<file path="src/rtl/irq_controller_if.sv">
// Data-bus port of the interrupt controller: the memory stage is master, the controller slave.
interface irq_controller_if;
    logic        sel_i;
    logic [31:0] addr_i;
    logic        read_enable_i;
    logic [3:0]  write_mask_i;
    logic [31:0] write_data_i;
    logic [31:0] read_data_o;

    modport master (
        output sel_i, addr_i, read_enable_i, write_mask_i, write_data_i,
        input  read_data_o
    );

    modport slave (
        input  sel_i, addr_i, read_enable_i, write_mask_i, write_data_i,
        output read_data_o
    );
endinterface

</file>
<file path="src/rtl/irq_controller.sv">
// Interrupt aggregator: synchronised sources, PENDING/ENABLE/EDGE/CLAIM registers, registered irq_o.
// Edge-triggered sources, PENDING W1C and CLAIM clear exist only with IRQ_CONTROLLER_EDGE_EN defined.
module irq_controller #(
    parameter int unsigned SOURCES     = 8,
    parameter int unsigned SYNC_STAGES = 2
) (
    input  logic               clk_i,
    input  logic               reset_ni,
    input  logic [SOURCES-1:0] irq_i,
    irq_controller_if.slave    bus,
    output logic               irq_o
);
    logic [SOURCES-1:0] r_sync [SYNC_STAGES];
    logic [SOURCES-1:0] r_enable;
    logic [31:0]        r_read_data;
    logic               r_irq;

    logic [31:0]        w_lane_mask;
    logic [SOURCES-1:0] w_src_mask;
    logic [SOURCES-1:0] w_wdata;
    logic [SOURCES-1:0] w_sync;
    logic [SOURCES-1:0] w_pending;
    logic [SOURCES-1:0] w_active;
    logic [SOURCES-1:0] w_edge;
    logic [4:0]         w_claim_id;
    logic [31:0]        w_read_mux;
    logic [1:0]         w_reg;
    logic               w_rd;
    logic               w_wr;
    logic               w_unused;

    assign w_reg       = bus.addr_i[3:2];
    assign w_rd        = bus.sel_i && bus.read_enable_i;
    assign w_wr        = bus.sel_i && (bus.write_mask_i != 4'b0000);
    assign w_lane_mask = {{8{bus.write_mask_i[3]}}, {8{bus.write_mask_i[2]}},
                          {8{bus.write_mask_i[1]}}, {8{bus.write_mask_i[0]}}};
    assign w_src_mask  = w_lane_mask[SOURCES-1:0];
    assign w_wdata     = bus.write_data_i[SOURCES-1:0];
    assign w_sync      = r_sync[SYNC_STAGES-1];
    assign w_active    = w_pending & r_enable;
    assign w_unused    = &{1'b0, bus.addr_i, bus.write_data_i, w_lane_mask};

    always_ff @(posedge clk_i or negedge reset_ni) begin
        if (!reset_ni) begin
            for (int unsigned i = 0; i < SYNC_STAGES; i++) r_sync[i] <= '0;
        end else begin
            r_sync[0] <= irq_i;
            for (int unsigned i = 1; i < SYNC_STAGES; i++) r_sync[i] <= r_sync[i-1];
        end
    end

`ifdef IRQ_CONTROLLER_EDGE_EN
    logic [SOURCES-1:0] r_edge;
    logic [SOURCES-1:0] r_edge_pend;
    logic [SOURCES-1:0] r_prev;
    logic [SOURCES-1:0] w_rise;
    logic [SOURCES-1:0] w_claim_hot;
    logic [SOURCES-1:0] w_clear;

    assign w_rise    = w_sync & ~r_prev;
    assign w_edge    = r_edge;
    assign w_pending = (r_edge & r_edge_pend) | (~r_edge & w_sync);

    always_comb begin
        w_claim_hot = '0;
        for (int unsigned i = 0; i < SOURCES; i++) w_claim_hot[i] = (w_claim_id == 5'(i + 1));
        w_clear = '0;
        if (w_rd && (w_reg == 2'd3)) w_clear = w_claim_hot;
        if (w_wr && (w_reg == 2'd0)) w_clear = w_clear | (w_wdata & w_src_mask);
    end

    always_ff @(posedge clk_i or negedge reset_ni) begin
        if (!reset_ni) begin
            r_edge      <= '0;
            r_edge_pend <= '0;
            r_prev      <= '0;
        end else begin
            r_prev <= w_sync;
            // level bits keep tracking their input here so an EDGE 0->1 change preserves pending
            r_edge_pend <= (r_edge & ((r_edge_pend & ~w_clear) | w_rise)) | (~r_edge & w_sync);
            if (w_wr && (w_reg == 2'd2)) r_edge <= (r_edge & ~w_src_mask) | (w_wdata & w_src_mask);
        end
    end
`else
    assign w_edge    = '0;
    assign w_pending = w_sync;
`endif

    always_comb begin
        w_claim_id = '0;
        for (int unsigned i = SOURCES; i > 0; i--) begin
            if (w_active[i-1]) w_claim_id = 5'(i);
        end
    end

    always_comb begin
        w_read_mux = '0;
        case (w_reg)
            2'd0:    w_read_mux = 32'(w_pending);
            2'd1:    w_read_mux = 32'(r_enable);
            2'd2:    w_read_mux = 32'(w_edge);
            default: w_read_mux = 32'(w_claim_id);
        endcase
    end

    always_ff @(posedge clk_i or negedge reset_ni) begin
        if (!reset_ni) begin
            r_enable    <= '0;
            r_read_data <= '0;
            r_irq       <= 1'b0;
        end else begin
            if (w_wr && (w_reg == 2'd1)) r_enable <= (r_enable & ~w_src_mask) | (w_wdata & w_src_mask);
            if (w_rd) r_read_data <= w_read_mux;
            r_irq <= |w_active;
        end
    end

    assign bus.read_data_o = r_read_data;
    assign irq_o           = r_irq;
endmodule

</file>
<file path="src/flat_wrapper.sv">
// flat-port wrapper written by rule: the top's interface ports become plain ports
module irq_controller_flat 
#(
    parameter int unsigned SOURCES     = 8,
    parameter int unsigned SYNC_STAGES = 2
)
  (clk_i, reset_ni, irq_i, irq_o, bus_sel_i, bus_addr_i, bus_read_enable_i, bus_write_mask_i, bus_write_data_i, bus_read_data_o);
  irq_controller_if bus_i ();
  input  logic clk_i;
  input  logic reset_ni;
  input  logic [SOURCES-1:0] irq_i;
  output logic irq_o;
  input wire logic [$bits(bus_i.sel_i)-1:0] bus_sel_i;
  input wire logic [$bits(bus_i.addr_i)-1:0] bus_addr_i;
  input wire logic [$bits(bus_i.read_enable_i)-1:0] bus_read_enable_i;
  input wire logic [$bits(bus_i.write_mask_i)-1:0] bus_write_mask_i;
  input wire logic [$bits(bus_i.write_data_i)-1:0] bus_write_data_i;
  output wire logic [$bits(bus_i.read_data_o)-1:0] bus_read_data_o;
  assign bus_i.sel_i = bus_sel_i;
  assign bus_i.addr_i = bus_addr_i;
  assign bus_i.read_enable_i = bus_read_enable_i;
  assign bus_i.write_mask_i = bus_write_mask_i;
  assign bus_i.write_data_i = bus_write_data_i;
  assign bus_read_data_o = bus_i.read_data_o;
  irq_controller #(.SOURCES(SOURCES), .SYNC_STAGES(SYNC_STAGES)) u_core (.clk_i(clk_i), .reset_ni(reset_ni), .irq_i(irq_i), .bus(bus_i), .irq_o(irq_o));
endmodule
</file>
<file path="config.mk">
export PLATFORM = asap7
export DESIGN_NAME = irq_controller_flat
export DESIGN_NICKNAME = d
export VERILOG_FILES = /design/src/rtl/irq_controller_if.sv /design/src/rtl/irq_controller.sv /design/src/flat_wrapper.sv
export SDC_FILE = /design/constraint.sdc
export NUM_CORES = 1
export LEC_CHECK = 0
export ABC_AREA = 0
export BUFFER_PORTS_ARGS = -buffer_cell BUFx2_ASAP7_75t_R
export CORE_MARGIN = 1.2
export CORE_UTILIZATION = 45
export CORNER = BC
export CTS_CLUSTER_DIAMETER = 50
export DETAILED_ROUTE_END_ITERATION = 16
export PLACE_DENSITY = 0.82
export SLEW_MARGIN = 20
export SYNTH_ARGS = -nofsm -noshare
export SYNTH_HDL_FRONTEND = slang
export SYNTH_SLANG_ARGS = --single-unit
</file>
<file path="constraint.sdc">
# times in ps, capacitances in fF
create_clock -name clk_i -period 290 [get_ports clk_i]
set_input_delay 0 -clock clk_i [delete_from_list [all_inputs] [get_ports clk_i]]
set_output_delay 0 -clock clk_i [all_outputs]
set_load 5 [all_outputs]
</file>
<file path="asap7_excerpts/config.mk">
# From asap7/config.mk (excerpt)
# The design's config.mk overrides what is set with ?=.
export DONT_USE_CELLS          = *x1p*_ASAP7* *xp*_ASAP7*
export DONT_USE_CELLS          += SDF* ICG*
export IO_PLACER_H             ?= M4
export IO_PLACER_V             ?= M5
export PLACE_DENSITY ?= 0.60
export MIN_ROUTING_LAYER       ?= M2
export MIN_CLK_ROUTING_LAYER   ?= M4
export MAX_ROUTING_LAYER       ?= M7
</file>
<file path="asap7_excerpts/tech.lef">
# From asap7/lef/asap7_tech_1x_201209.lef (excerpt)
LAYER M2
  TYPE ROUTING ;
  DIRECTION HORIZONTAL ;
  WIDTH 0.018 ;
  PITCH 0.045 0.036 ;
END M2
LAYER M3
  TYPE ROUTING ;
  DIRECTION VERTICAL ;
  PITCH 0.036 ;
  WIDTH 0.018 ;
END M3
LAYER M4
  TYPE ROUTING ;
  DIRECTION HORIZONTAL ;
  PITCH 0.048 ;
  WIDTH 0.024 ;
END M4
LAYER M5
  TYPE ROUTING ;
  DIRECTION VERTICAL ;
  PITCH 0.048 ;
  WIDTH 0.024 ;
END M5
LAYER M6
  TYPE ROUTING ;
  DIRECTION HORIZONTAL ;
  PITCH 0.064 ;
  WIDTH 0.032 ;
END M6
LAYER M7
  TYPE ROUTING ;
  DIRECTION VERTICAL ;
  PITCH 0.064 ;
  WIDTH 0.032 ;
  TYPE ROUTING ;
  DIRECTION VERTICAL ;
END M7
# From asap7/lef/asap7sc7p5t_28_R_1x_220121a.lef (excerpt)
SITE asap7sc7p5t
  CLASS CORE ;
  SIZE 0.054 BY 0.270 ;
END asap7sc7p5t
</file>
<file path="asap7_excerpts/setRC.tcl">
# From asap7/setRC.tcl (excerpt)
# Resistance in kohm and capacitance in fF, per um of wire. Final timing uses extracted values instead.
set_layer_rc -layer M2 -resistance 4.62311E-02 -capacitance 1.84542E-01
set_layer_rc -layer M3 -resistance 3.63251E-02 -capacitance 1.53955E-01
set_layer_rc -layer M4 -resistance 2.03083E-02 -capacitance 1.89434E-01
set_layer_rc -layer M5 -resistance 1.93005E-02 -capacitance 1.71593E-01
set_layer_rc -layer M6 -resistance 1.18619E-02 -capacitance 1.76146E-01
set_layer_rc -layer M7 -resistance 1.25311E-02 -capacitance 1.47030E-01
set_wire_rc -signal -resistance 3.23151E-02 -capacitance 1.73323E-01
set_wire_rc -clock -resistance 5.13971E-02 -capacitance 1.44549E-01
</file>
<file path="asap7_excerpts/cells.lib">
/* Excerpt of the cell library that the flow read, with its values unchanged. Cells: for some kinds
   of gate, the type with the most total area after synthesis of the first run. It also covers part
   of the worst setup path after synthesis of the first run. Delay tables are given for some arcs of
   that path. Of an arc's conditions, only those that set its delay on the path are kept. The other
   tables are samples, cut to their first index points. Units and nominal conditions, the same in
   each file, are given once. Everything else is left out. */
/* asap7/lib/NLDM/asap7sc7p5t_AO_RVT_FF_nldm_211120.lib.gz */
library (asap7sc7p5t_AO_RVT_FF_nldm_211120) {
  delay_model : table_lookup;
  capacitive_load_unit (1,ff);
  leakage_power_unit : "1pW";
  time_unit : "1ps";
  voltage_unit : "1V";
  nom_temperature : 0;
  nom_voltage : 0.77;
  operating_conditions (PVT_0P77V_0C) {
    process : 1;
    temperature : 0;
    voltage : 0.77;
  }
  cell (AO21x1_ASAP7_75t_R) {
    area : 0.08748;
    leakage_power () {
      value : 82.0151;
    }
    pin (Y) {
      direction : output;
      function : "(A1 * A2) + (B)";
      max_capacitance : 46.08;
    }
    pin (A1) {
      direction : input;
      capacitance : 0.620008;
    }
    pin (A2) {
      direction : input;
      capacitance : 0.634173;
    }
    pin (B) {
      direction : input;
      capacitance : 0.634463;
    }
  }
}
/* asap7/lib/NLDM/asap7sc7p5t_INVBUF_RVT_FF_nldm_220122.lib.gz */
library (asap7sc7p5t_INVBUF_RVT_FF_nldm_211120) {
  cell (BUFx2_ASAP7_75t_R) {
    area : 0.0729;
    leakage_power () {
      value : 86.9786;
    }
    pin (Y) {
      direction : output;
      function : "A";
      max_capacitance : 92.16;
    }
    pin (A) {
      direction : input;
      capacitance : 0.577042;
    }
  }
}
/* asap7/lib/NLDM/asap7sc7p5t_OA_RVT_FF_nldm_211120.lib.gz */
library (asap7sc7p5t_OA_RVT_FF_nldm_211120) {
  lu_table_template (delay_template_7x7_x1) {
    variable_1 : input_net_transition;
    variable_2 : total_output_net_capacitance;
  }
  cell (OA22x2_ASAP7_75t_R) {
    area : 0.1458;
    pin (Y) {
      direction : output;
      function : "(A1 * B1) + (A1 * B2) + (A2 * B1) + (A2 * B2)";
      max_capacitance : 92.16;
      timing () {
        related_pin : "B2";
        timing_sense : positive_unate;
        timing_type : combinational;
        when : "(A1 * A2 * !B1)";
        cell_fall (delay_template_7x7_x1) {
          index_1 ("5, 10, 20, 40, 80, 160, 320");
          index_2 ("1.44, 2.88, 5.76, 11.52, 23.04, 46.08, 92.16");
          values ( \
            "18.8351, 21.3422, 25.4954, 32.7595, 46.3786, 73.1656, 126.545", \
            "20.2294, 22.743, 26.9007, 34.1684, 47.8022, 74.5832, 127.969", \
            "23.4072, 25.9062, 30.0225, 37.2954, 50.924, 77.7088, 131.089", \
            "28.9126, 31.4856, 35.6695, 42.9398, 56.533, 83.3095, 136.689", \
            "36.6585, 39.354, 43.6581, 50.9578, 64.707, 91.553, 144.915", \
            "47.788, 50.757, 55.2714, 62.7908, 76.5743, 103.388, 157.066", \
            "64.0434, 67.3811, 72.4106, 80.2563, 94.0744, 120.772, 174.194" \
          );
        }
      }
    }
    pin (A1) {
      direction : input;
      capacitance : 0.610814;
    }
    pin (A2) {
      direction : input;
      capacitance : 0.649591;
    }
    pin (B1) {
      direction : input;
      capacitance : 0.563203;
    }
    pin (B2) {
      direction : input;
      capacitance : 0.618206;
    }
  }
}
/* asap7/lib/NLDM/asap7sc7p5t_SIMPLE_RVT_FF_nldm_211120.lib.gz */
library (asap7sc7p5t_SIMPLE_RVT_FF_nldm_250407) {
  lu_table_template (delay_template_7x7) {
    variable_1 : input_net_transition;
    variable_2 : total_output_net_capacitance;
  }
  cell (NOR2x1_ASAP7_75t_R) {
    area : 0.08748;
    cell_leakage_power : 45.8729;
    leakage_power () {
      value : 45.8729;
    }
    pin (Y) {
      direction : output;
      function : "(!A * !B)";
      max_capacitance : 46.08;
    }
    pin (A) {
      direction : input;
      capacitance : 1.08944;
    }
    pin (B) {
      direction : input;
      capacitance : 1.10419;
    }
  }
  cell (OR5x1_ASAP7_75t_R) {
    area : 0.11664;
    pin (Y) {
      direction : output;
      function : "(A) + (B) + (C) + (D) + (E)";
      max_capacitance : 46.08;
      timing () {
        related_pin : "C";
        timing_sense : positive_unate;
        timing_type : combinational;
        cell_fall (delay_template_7x7) {
          index_1 ("5, 10, 20, 40, 80, 160, 320");
          index_2 ("0.72, 1.44, 2.88, 5.76, 11.52, 23.04, 46.08");
          values ( \
            "29.7342, 32.9143, 38.0693, 46.563, 61.2939, 88.5743, 141.993", \
            "30.6795, 33.8577, 39.0094, 47.5047, 62.2355, 89.54, 142.947", \
            "32.4741, 35.6496, 40.7989, 49.2955, 64.0319, 91.3211, 144.733", \
            "35.7405, 38.9704, 44.1566, 52.6885, 67.4474, 94.7496, 148.139", \
            "40.6715, 43.9765, 49.3429, 58.0988, 73.124, 100.549, 154.001", \
            "48.8954, 52.3934, 57.9426, 66.8773, 82.0493, 109.69, 163.447", \
            "62.9215, 66.7393, 72.7266, 82.1166, 97.534, 125.382, 179.063" \
          );
        }
      }
    }
    pin (A) {
      direction : input;
      capacitance : 0.56734;
    }
    pin (B) {
      direction : input;
      capacitance : 0.522478;
    }
    pin (C) {
      direction : input;
      capacitance : 0.520474;
    }
    pin (D) {
      direction : input;
      capacitance : 0.52088;
    }
    pin (E) {
      direction : input;
      capacitance : 0.561649;
    }
  }
}
/* asap7/lib/NLDM/asap7sc7p5t_SEQ_RVT_FF_nldm_220123.lib */
library (asap7sc7p5t_SEQ_RVT_FF_nldm_220123) {
  lu_table_template (delay_template_7x7) {
    variable_1 : input_net_transition;
    variable_2 : total_output_net_capacitance;
  }
  power_lut_template (passive_power_template_7x1) {
    variable_1 : input_transition_time;
  }
  cell (DFFASRHQNx1_ASAP7_75t_R) {
    area : 0.37908;
    leakage_power () {
      value : 190.671;
    }
    pin (QN) {
      direction : output;
      function : "IQN";
      max_capacitance : 46.08;
      timing () {
        related_pin : "CLK";
        timing_sense : non_unate;
        timing_type : rising_edge;
        cell_fall (delay_template_7x7) {
          index_1 ("5, 10, 20, 40, 80, 160, 320");
          index_2 ("0.72, 1.44, 2.88, 5.76, 11.52, 23.04, 46.08");
          values ( \
            "36.5224, 40.4407, 46.7566, 56.3899, 71.9257, 99.6584, 153.253", \
            "38.0546, 41.9779, 48.2945, 57.9249, 73.4601, 101.169, 154.744", \
            "40.8568, 44.7739, 51.0991, 60.73, 76.2625, 103.966, 157.508", \
            "45.0069, 48.9207, 55.2367, 64.8754, 80.4174, 108.155, 161.747", \
            "50.5199, 54.4289, 60.7485, 70.3828, 85.9414, 113.695, 167.257", \
            "57.7569, 61.6462, 67.9493, 77.5765, 93.1119, 120.851, 174.49", \
            "66.8251, 70.6945, 76.9778, 86.5942, 102.135, 129.85, 183.41" \
          );
        }
      }
    }
    pin (CLK) {
      direction : input;
      capacitance : 0.503152;
      internal_power () {
        when : "(!D * !RESETN * !SETN * !QN)";
        rise_power (passive_power_template_7x1) {
          index_1 ("5, 10, 20");
          values ( \
            "0.3345, 0.32966, 0.324972" \
          );
        }
      }
    }
    pin (D) {
      direction : input;
      capacitance : 0.623429;
    }
    pin (RESETN) {
      direction : input;
      capacitance : 0.802909;
    }
    pin (SETN) {
      direction : input;
      capacitance : 1.16446;
    }
    ff (IQN,IQNN) {
      clear : "!SETN";
      clocked_on : "CLK";
      next_state : "!D";
      preset : "!RESETN";
    }
  }
}
</file>
Word level (Yosys, flattened, before mapping)
Cells that the tools add are included.
{"block": "classes", "bitwise_logic": 5, "n_mux": 9, "n_reduce_logical": 6, "eq_ne": 2}
{"operator": "$mux W5", "count": 7}
{"operator": "$and A8 B8 Y8", "count": 3}
{"operator": "$pmux W8 S3", "count": 1}
{"operator": "$not A8 Y8", "count": 1}
{"operator": "$or A8 B8 Y8", "count": 1}
{"operator": "$reduce_or A8 Y1", "count": 1}
{"operator": "$mux W4", "count": 1}
{"operator": "$reduce_bool A4 Y1", "count": 1}
{"operator": "$logic_and A1 B1 Y1", "count": 3}
{"operator": "$eq A2 B1 Y1 const B", "count": 1}
{"operator": "$eq A2 B2 Y1 const B", "count": 1}
{"operator": "$logic_not A2 Y1", "count": 1}
{"block": "word_totals", "ff_bits": 57, "elab_cells": 27, "in_bits": 80}

Longest topological paths before layout
Gate-level depths: netlist of the first run.
{"block": "logic_depth", "word_depth": 10, "mapped_depth": 6, "ltp_nobuf": 4}

Worst setup path after synthesis of the first run
OpenSTA, ideal clock, no wires.
{"block": "synth_timing", "path_type": "register to register", "startpoint": "register u_core.r_enable[3]", "endpoint": "register u_core.r_read_data[2] (netlist: u_core.bus.read_data_o[2])", "path_buffers": 0, "required_ps": 274.6, "arrival_time_ps": 142.2, "period_less_slack_ps": 157.6, "setup_ps": 15.4, "setup_slack_ps": 132.4, "stages_incl_launch_ff": 5, "cell_sequence": "DFFASRHQNx1 -> OA22x2 -> OA211x2 -> OR5x1 -> AOI22x1"}
{"block": "synth_via", "elab_chain_cells": 6}
{"element": "from (decl)", "line_no": "irq_controller.sv:14", "rtl": "logic [SOURCES-1:0] r_enable;"}
{"element": "from (signal assigned)", "line_no": "irq_controller.sv:112", "rtl": "if (w_wr && (w_reg == 2'd1)) r_enable <= (r_enable & ~w_src_mask) | (w_wdata & w_src_mask);"}
{"element": "$and A8 B8 Y8", "line_no": "irq_controller.sv:40", "rtl": "assign w_active = w_pending & r_enable;"}
{"element": "$mux W5 (4 in a row)", "line_no": "irq_controller.sv:92", "rtl": "if (w_active[i-1]) w_claim_id = 5'(i);"}
{"element": "$pmux W8 S3", "line_no": "irq_controller.sv:98", "rtl": "case (w_reg)"}
{"element": "to (signal assigned)", "line_no": "irq_controller.sv:113", "rtl": "if (w_rd) r_read_data <= w_read_mux;"}
{"element": "to (decl)", "line_no": "irq_controller.sv:15", "rtl": "logic [31:0] r_read_data;"}
Every way passes these cells.
A chain may end at the register's enable or synchronous reset.

Final worst setup path of the first run
Same ends and word-level chain as after synthesis.

Cells and area after synthesis of the first run, for the excerpt's cell types
{"cell_type": "DFFASRHQNx1", "count": 33, "total_area_um2": 12.510}
{"cell_type": "BUFx2", "count": 26, "total_area_um2": 1.895}
{"cell_type": "AO21x1", "count": 15, "total_area_um2": 1.312}
{"cell_type": "NOR2x1", "count": 12, "total_area_um2": 1.050}
{"cell_type": "OA22x2", "count": 3, "total_area_um2": 0.437}
{"cell_type": "OR5x1", "count": 1, "total_area_um2": 0.117}
{"cell_type": "other types (19)", "count": 65, "total_area_um2": 5.701}
{"cell_type": "total", "count": 155, "total_area_um2": 23.022}

Worst setup path after synthesis of the first run, arc by arc
OpenSTA, ideal clock, no wires.
{"block": "synth_path_start", "path_type": "register to register", "launch_clock_arrival_ps": 0.0}
{"cell_type": "DFFASRHQNx1", "arc": "CLK to QN", "edge_in_out": "rise to fall", "in_slew_ps": 0.0, "output_load_fF": 3.32, "arc_delay_ps": 46.7}
{"cell_type": "OA22x2", "arc": "B2 to Y", "edge_in_out": "fall to fall", "in_slew_ps": 28.9, "output_load_fF": 1.04, "arc_delay_ps": 25.2}
{"cell_type": "OA211x2", "arc": "B to Y", "edge_in_out": "fall to fall", "in_slew_ps": 8.1, "output_load_fF": 1.49, "arc_delay_ps": 26.6}
{"cell_type": "OR5x1", "arc": "C to Y", "edge_in_out": "fall to fall", "in_slew_ps": 11.4, "output_load_fF": 1.10, "arc_delay_ps": 32.6}
{"cell_type": "AOI22x1", "arc": "B1 to Y", "edge_in_out": "fall to rise", "in_slew_ps": 13.5, "output_load_fF": 0.62, "arc_delay_ps": 11.0}
{"block": "synth_capture", "arrival_time_ps": 142.2, "required_ps": 274.6, "setup_slack_ps": 132.4}

==> results of run 1 <==
[where the power goes]
group	internal (mW)	leakage, nW	switching, mW	total (mW)
Clock	0.0718	0.739	0.0611	0.133
Sequential	0.165	3.88	0.0240	0.189
Combinational	0.0726	9.27	0.0708	0.143
[critical path, delay by kind of cell (launching register included)]
family          cells  cell delay [ps]
flops               1               56
simple gates        1               33
compound gates      3               66
buf+inv             1               15
[state kept, by name, summed over array words and instances, names as in the netlist]
signal	count
u_core.bus.read_data_o	8
u_core.r_enable	8
u_core.r_sync	8
u_core.w_pending	8
u_core.irq_o	1
[worst min-delay path by stage]
stage / start / end / depth (start not counted)
floorplan: reset_ni / u_core.bus.read_data_o[0] / 0
global placement: irq_i[2] / u_core.r_sync[10] / 1
detailed placement: irq_i[2] / u_core.r_sync[10] / 1
CTS: bus_addr_i[2] / u_core.bus.read_data_o[6] / 4
global route: irq_i[4] / u_core.r_sync[12] / 5
finish: bus_addr_i[2] / u_core.bus.read_data_o[6] / 4
[cells by family (layout without fill, tap and decap cells)]
| kind of cell | Yosys count | in the layout | share of synthesized area, % |
|---|---|---|---|
| AOI/OAI and AO/OA | 39 | 39 | 19.5 |
| buffers and inverters | 50 | 130 | 13.8 |
| DFF | 33 | 33 | 54.3 |
| other | 2 | 57 | 0.380 |
| and+or+nand+nor | 31 | 31 | 12.0 |
[cell type report]
cell class | count | share of cell area, %
clock buffers | 7 | 2.53
flip-flops and latches | 33 | 38.0
inverters | 22 | 3.01
clock inverters | 1 | 0.266
tie cells | 57 | 7.58
well taps | 50 | 4.43
repair buffers | 100 | 22.2
multi-input cells | 70 | 22.0
[per-stage QoR]
| step | area, µm² | instances |
|---|---|---|
| 2_1_floorplan | 25.4 | 210 |
| 4_1_cts | 32.9 | 340 |
| 5_1_grt | 32.9 | 340 |
| 6_report | 32.9 | 340 |
| 3_3_place_gp | 27.0 | 263 |
| 3_5_place_dp | 27.0 | 263 |
[cells in the final DEF, fill, tap and decap left out]
cell,n
OA222x2,1
OR2x2,3
TIELOx1,24
AO33x2,1
INVx1,20
BUFx2,105
AO221x1,1
OA21x2,4
AND4x1,1
TIEHIx1,33
OAI21x1,2
NOR2x1,12
INVx4,1
OA22x2,3
AOI22x1,1
AND2x2,6
NAND2x1,6
INVx2,2
DFFASRHQNx1,33
BUFx12,2
OA211x2,4
OR3x1,1
OR5x1,1
OAI22x1,7
AND3x1,1
AO21x1,15
[layer usage]
metal  vias up  wire [µm]
M1         692          -
M2         884        150
M3          87        221
M4          28         47
M5           0         25
M6           0          0
M7           -          0
[synth_stat cells (all sizes together)]
cell type	n	share of area, %
AND2	6	2.3
AND3	1	0.38
AND4	1	0.44
AO21	15	5.7
AO221	1	0.63
AO33	1	0.63
AOI22	1	0.63
BUF	28	9.5
DFFASRHQN	33	54
INV	22	4.3
NAND2	6	2.3
NOR2	12	4.6
OA21	4	1.8
OA211	4	2.0
OA22	3	1.9
OA222	1	0.76
OAI21	2	1.0
OAI22	7	4.4
OR2	3	1.1
OR3	1	0.38
OR5	1	0.51
TIEHI	1	0.19
TIELO	1	0.19
==> results.md, run 1 <==
- The run finished with clean final reports.
- The number of hold violations in the final report is 0.
- The portion of the post-synthesis area used by sequential elements is 54.3%.
- On the critical path, the stage with the largest delay is an instance of DFFASRHQNx1.
- In this run the tightest slew margin relative to its limit is 65.4%.
- The largest fanout on the critical path is 4.
- The utilization after layout is 68.9%.
- The setup TNS is 0 ps.
- Counting along the longest clock path gives a buffer depth of 2.
- The share of cells above drive strength 1 is 45.5%.
- The worst-case IR drop observed on VDD is 2.86 mV.
- The worst setup path is launched from a flip-flop.
- The cell sitting at the root of the clock tree is a BUFx2.
- In this run the remaining antenna-violating nets after routing total 0.
- The final-report max-slew violation count is 0.
- The total detailed-routing wirelength is 445 µm.
- Across the whole layout, storage elements account for 12.5 µm².
- The number of buffers added on ports is 31.
- From bottom edge to top edge, the die measures 9.55 µm.
- The reg-to-reg startpoint is u_core.r_enable[3].
- The end of the critical path is u_core.bus.read_data_o[2].
- The total number of clock tree sinks is 33.
- The static power due to leakage is 13.9 nW.
- For this run, design rule violations remaining after detail routing come to 0.
- Based on the critical path, the design can be clocked at up to 5460 MHz.
- Synthesis inferred 33 register bits.
- The total I/O pin count is 113.
- In this run the worst setup path begins at u_core.r_enable[3].
- The ratio of total power to cell area is 14100 nW/µm².
- The M4 routing resource usage after global routing is 3.56%.
- Synthesis instantiated 25 different standard cells from the library.
- The required time at the endpoint of the critical path is 315 ps.
- The class of the tightest hold or removal check is in -> reg.
- The per-instance average area after synthesis is 0.149 µm².
- The net count of the finished layout is 369.
- The total of max-cap violations is 0.
- The M3 global-route usage is 14.0%.
- The total core area is 47.7 µm².
- The hold buffer count at cts is 69.
- Setup repair after global routing left no endpoint under its margin.
- Global routing consumed, on the M2 layer, 11.6% of the routing resources.
- TritonCTS built the clock tree.
- Traced cell by cell, the critical path runs through OA22x2 -> OA211x2 -> OR5x1 -> AOI22x1 -> BUFx2.
- The class of the most critical setup path is reg -> reg.
- The final setup skew is 3.36 ps.
- The endpoint of the worst-slack reg-to-reg timing path is u_core.bus.read_data_o[2].
- Summing over every cut layer, the via total after detailed routing is 1691.
- The post-cts resize count is 0.
- The congestion estimate from routability-driven global placement came to 0.522.
- The worst-margin pin slew is 111 ps.
- The area growth from synthesis to layout is 42.9%.
- Entering global routing, the biggest net connects 34 pins.
- The arrival time of the worst setup path is 209 ps.
- The final setup violation count is 0.
- The worst path uses 63.2% of the clock period.
- The global-route usage over all layers is 6.53%.
- The setup slack at placement is 125 ps.
- For the worst flop-to-flop path, the logic depth is 5.
- Hold timing on the final database bottoms out at a slack of 4.83 ps.
- Clock latency on the worst-skew pair, taken at its later pin, is 38 ps.
- The via count of the first global-routing pass is 1747.
- Counting I/O delays and the setup requirement, the final critical path takes 183 ps.
- The x dimension of the die is 9.55 µm.
- For this run the aggregate overflow at the end of global routing stands at 0.
- Setup slack on the critical path of the routed design comes to 107 ps.
- The number of setup buffers added after CTS is 0.
- The global-route layer with the greatest usage is M3.
- In the final layout, the multi-input gates occupy 7.25 µm².
- The total power of the final layout is 0.465 mW.
- The post-synthesis instance total is 155.
- The post-detailed-placement half-perimeter wirelength is 298 µm.
- The number of filler cells placed in the layout is 253.
- 0 antenna diodes ended up in the layout.
- The clock buffer count from CTS is 5.
- The first global-routing pass estimated 744 µm of wire.
- The number of violations reported at the end of detailed-routing iteration 0 is 7.
- Clock-pin slew was measured on the worst setup and hold paths at 24 ps.
- The mapped cell area is 23.0 µm².
- The H-tree was split into 2 levels.
- After detailed routing, the average wire length per cell comes to 1.31 µm.
- The element type at the critical path end is a flip-flop.
- For this run, the number of Yosys warnings is 1.
- On the worst path, the slowest cell contributes a delay of 56 ps.
- The number of vias per cell after detailed routing is 4.97.
- The length of the first detailed-routing pass in iterations is 2.
- The initial standard-cell utilization of the core is 48.2%.
- The number of core rows is 25.
- Across all register-to-register paths, the minimum setup slack is 107 ps.
- The area enclosed by the die boundary is 91.2 µm².
(Power assumes the default switching activity.)
==> run 2: changes to the inputs <==
- CORE_UTILIZATION: 45 -> 44
- PLACE_DENSITY: 0.82 -> 0.81
- clock period: 290 -> 170 ps (I/O delays scaled with it)
==> results.md, run 2 (synthesis gave the netlist of run 1 again) <==
- The flow ran to the end, but the final reports show violations.
- The final reports fail on negative hold slack.
- Clock tree synthesis found a total of 33 sinks.
- Summed over all nets, the switching power comes to 0.267 mW.
- The endpoint of the worst-slack reg-to-reg timing path is u_core.bus.read_data_o[2].
- For this run, the slowest stage of the critical path takes 50 ps.
- In this run the vertical extent of the chip is 9.63 µm.
- The area growth from synthesis to layout is 44.5%.
- The overflow left after global routing is 0.
- In the global route stage, overall resource usage came out at 6.30%.
- The number of hold violations in the final report came to 3.
- The initial standard-cell utilization of the core is 45.7%.
- The routed layout has 1737 vias.
- TritonCTS built the clock tree.
- The global placer's final weighted congestion is 0.527.
- The ratio of total power to cell area is 24100 nW/µm².
- The worst max-slew margin expressed relative to the limit is 64.1%.
- The die covers 92.8 µm².
- The core region is 50.4 µm².
- The min-delay analysis places its worst path in the category in -> async.
- The required time at the endpoint of the critical path is 195 ps.
- Tracing the worst setup path back leads to its startpoint at u_core.w_pending[3].
- The critical path goes through OA22x2 -> OA211x2 -> OR5x1 -> AOI22x1.
- The filler cells instantiated in the layout total 293.
- Cell internal power was estimated by the tool at 0.534 mW.
- The arrival time of the worst setup path is 185 ps.
- The share of total power dissipated in sequential elements is 39.6%.
- The repair_antennas step left the layout with diodes totalling 0.
- Together, buffers and inverters on the worst path number 0.
- The class of the most critical setup path is reg -> reg.
- The final-report max-slew violation count came to 0.
- STA classifies the critical path endpoint as a flip-flop.
- The switching part of the total is 33.3%.
- The number of buffers added on ports is 31.
- The maximum VDD drop is 6.25 mV.
- The number of H-tree levels is 2.
- After routing the design area is 33.3 µm².
- The launching element type of the critical path is a flip-flop.
- In this run, the clock network consumes 28.2% of the power.
- Summed over all cells, the static leakage comes to 14.2 nW.
- Setup repair after global routing left no endpoint under its margin.
- The register-to-register path setup slack is 10 ps.
- The die is 9.63 µm wide.
- In the layout the commonest cells are 102 x BUFx2, 33 x DFFASRHQNx1, 33 x TIEHIx1.
- The total I/O pin count is 113.
- Counting along the longest clock path gives a buffer depth of 2.
- At the pin with the least slew margin, the transition time is 115 ps.
- The initialized floorplan defines 26 standard-cell rows.
- The worst-skew pair later-pin latency is 38 ps.
- The post-cts resize count is 0.
- The length of the first detailed-routing pass in iterations is 4.
- Clock-pin slew was measured on the worst setup and hold paths at 25 ps.
- The number of nets with antenna violations after detailed routing is 0.
- In this run the worst path has a maximum fanout of 3.
- The share of cells above drive strength 1 is 46.1%.
- Combinational logic burns 32.2% of the power.
- The detailed router finished its first iteration with 33 violations.
- Entering global routing, the biggest net connects 34 pins.
- In the routed design, unresolved DRC markers number 0.
- Setup violations remaining at the end of the flow were counted as 0.
- The reg-to-reg startpoint is u_core.w_pending[3].
- Buffers inserted during clock tree synthesis total 5.
- Based on the critical path, the design can be clocked at up to 6250 MHz.
- The total detailed-routing wirelength is 449 µm.
- The number of vias per cell after detailed routing is 5.03.
- The root buffer cell chosen for the clock tree is BUFx2.
- The final setup skew is 3.71 ps.
- The placed instances occupy a cell area of 27.5 µm².
- The minimum clock period after layout is 160 ps.
- The setup TNS is 0 ps.
- Among cell families on the critical path, the largest total delay comes from compound AO/OA/AOI/OAI gates.
- Of the available clock period, the critical path in the final layout requires 94.2%.
- The completed layout was analyzed and its total power is 0.800 mW.
- The utilization after layout is 66.0%.
- The post-detailed-route wirelength per cell is 1.30 µm.
- The critical path runs through a total of 4 cells.
- The global-route wire length before repair is 735 µm.
- The net count of the finished layout is 372.
- The via count of the first global-routing pass is 1715.
- The total of max-cap violations is 0.
- The worst hold margin is -4.22 ps.
- The slowest library cell on the worst path is DFFASRHQNx1.
- The most critical setup path has its endpoint at u_core.bus.read_data_o[2].
- Leaving out fill and tap cells, the most frequent cell in the layout is BUFx2.
- The depth of the most critical reg-to-reg path is 4.
- The post-detailed-placement half-perimeter wirelength is 308 µm.
run 2: area by class of cell:
type | instances | area (µm²) | share of cell area (%)
Multi-Input combinational cell | 70 | 7.25 | 21.8
Clock inverter | 1 | 0.0875 | 0.263
Inverter | 22 | 0.991 | 2.98
Tie cell | 57 | 2.49 | 7.49
Tap cell | 52 | 1.52 | 4.56
Sequential cell | 33 | 12.5 | 37.6
Timing Repair Buffer | 103 | 7.60 | 22.8
Clock buffer | 7 | 0.831 | 2.50
run 2: worst min-delay path by stage:
stage	cells after the start	start	to	slack (ps)
6_report	3	reset_ni	u_core.bus.read_data_o[3]	-4
5_1_grt	3	reset_ni	u_core.bus.read_data_o[3]	1
4_1_cts	4	bus_read_enable_i	u_core.bus.read_data_o[7]	0.5
3_5_place_dp	1	irq_i[4]	u_core.r_sync[12]	1
3_3_place_gp	1	irq_i[3]	u_core.r_sync[11]	1
2_1_floorplan	0	reset_ni	u_core.bus.read_data_o[0]	-17
run 2: power groups by stage:
stage	combinational [mW]	sequential [mW]	clock (mW)
after floorplan	0.175	0.320	0
after global placement	0.209	0.323	0
after detailed placement	0.211	0.324	0
after CTS	0.256	0.317	0.228
after global routing	0.270	0.320	0.239
final	0.258	0.317	0.226
run 2: tightest hold or removal path: cells and delay by family:
| kind | cells | cell delay, ps |
|---|---|---|
| buffers and inverters | 3 | 63 |
run 2: routing by layer:
metal | part of all wire (%) | track usage, % | routed length [µm]
M7 | 0 | 0 | 0
M2 | 35 | 11.7 | 159
M4 | 11 | 4.10 | 51
M5 | 5.1 | 2.16 | 23
M3 | 48 | 12.9 | 215
M6 | 0 | 0 | 0
run 2: through the flow:
step                      cells  worst slack, ps
after floorplan             210             12.4
after global placement      271             15.0
after detailed placement    271             14.6
after CTS                   344             9.85
after global routing        345             5.79
final                       345             9.94
run 2: repair_timing:
item | in CTS | in global routing
endpoints found under the hold margin | 56 | 3
hold buffers | 65 | 1
setup buffers | 0 | 0
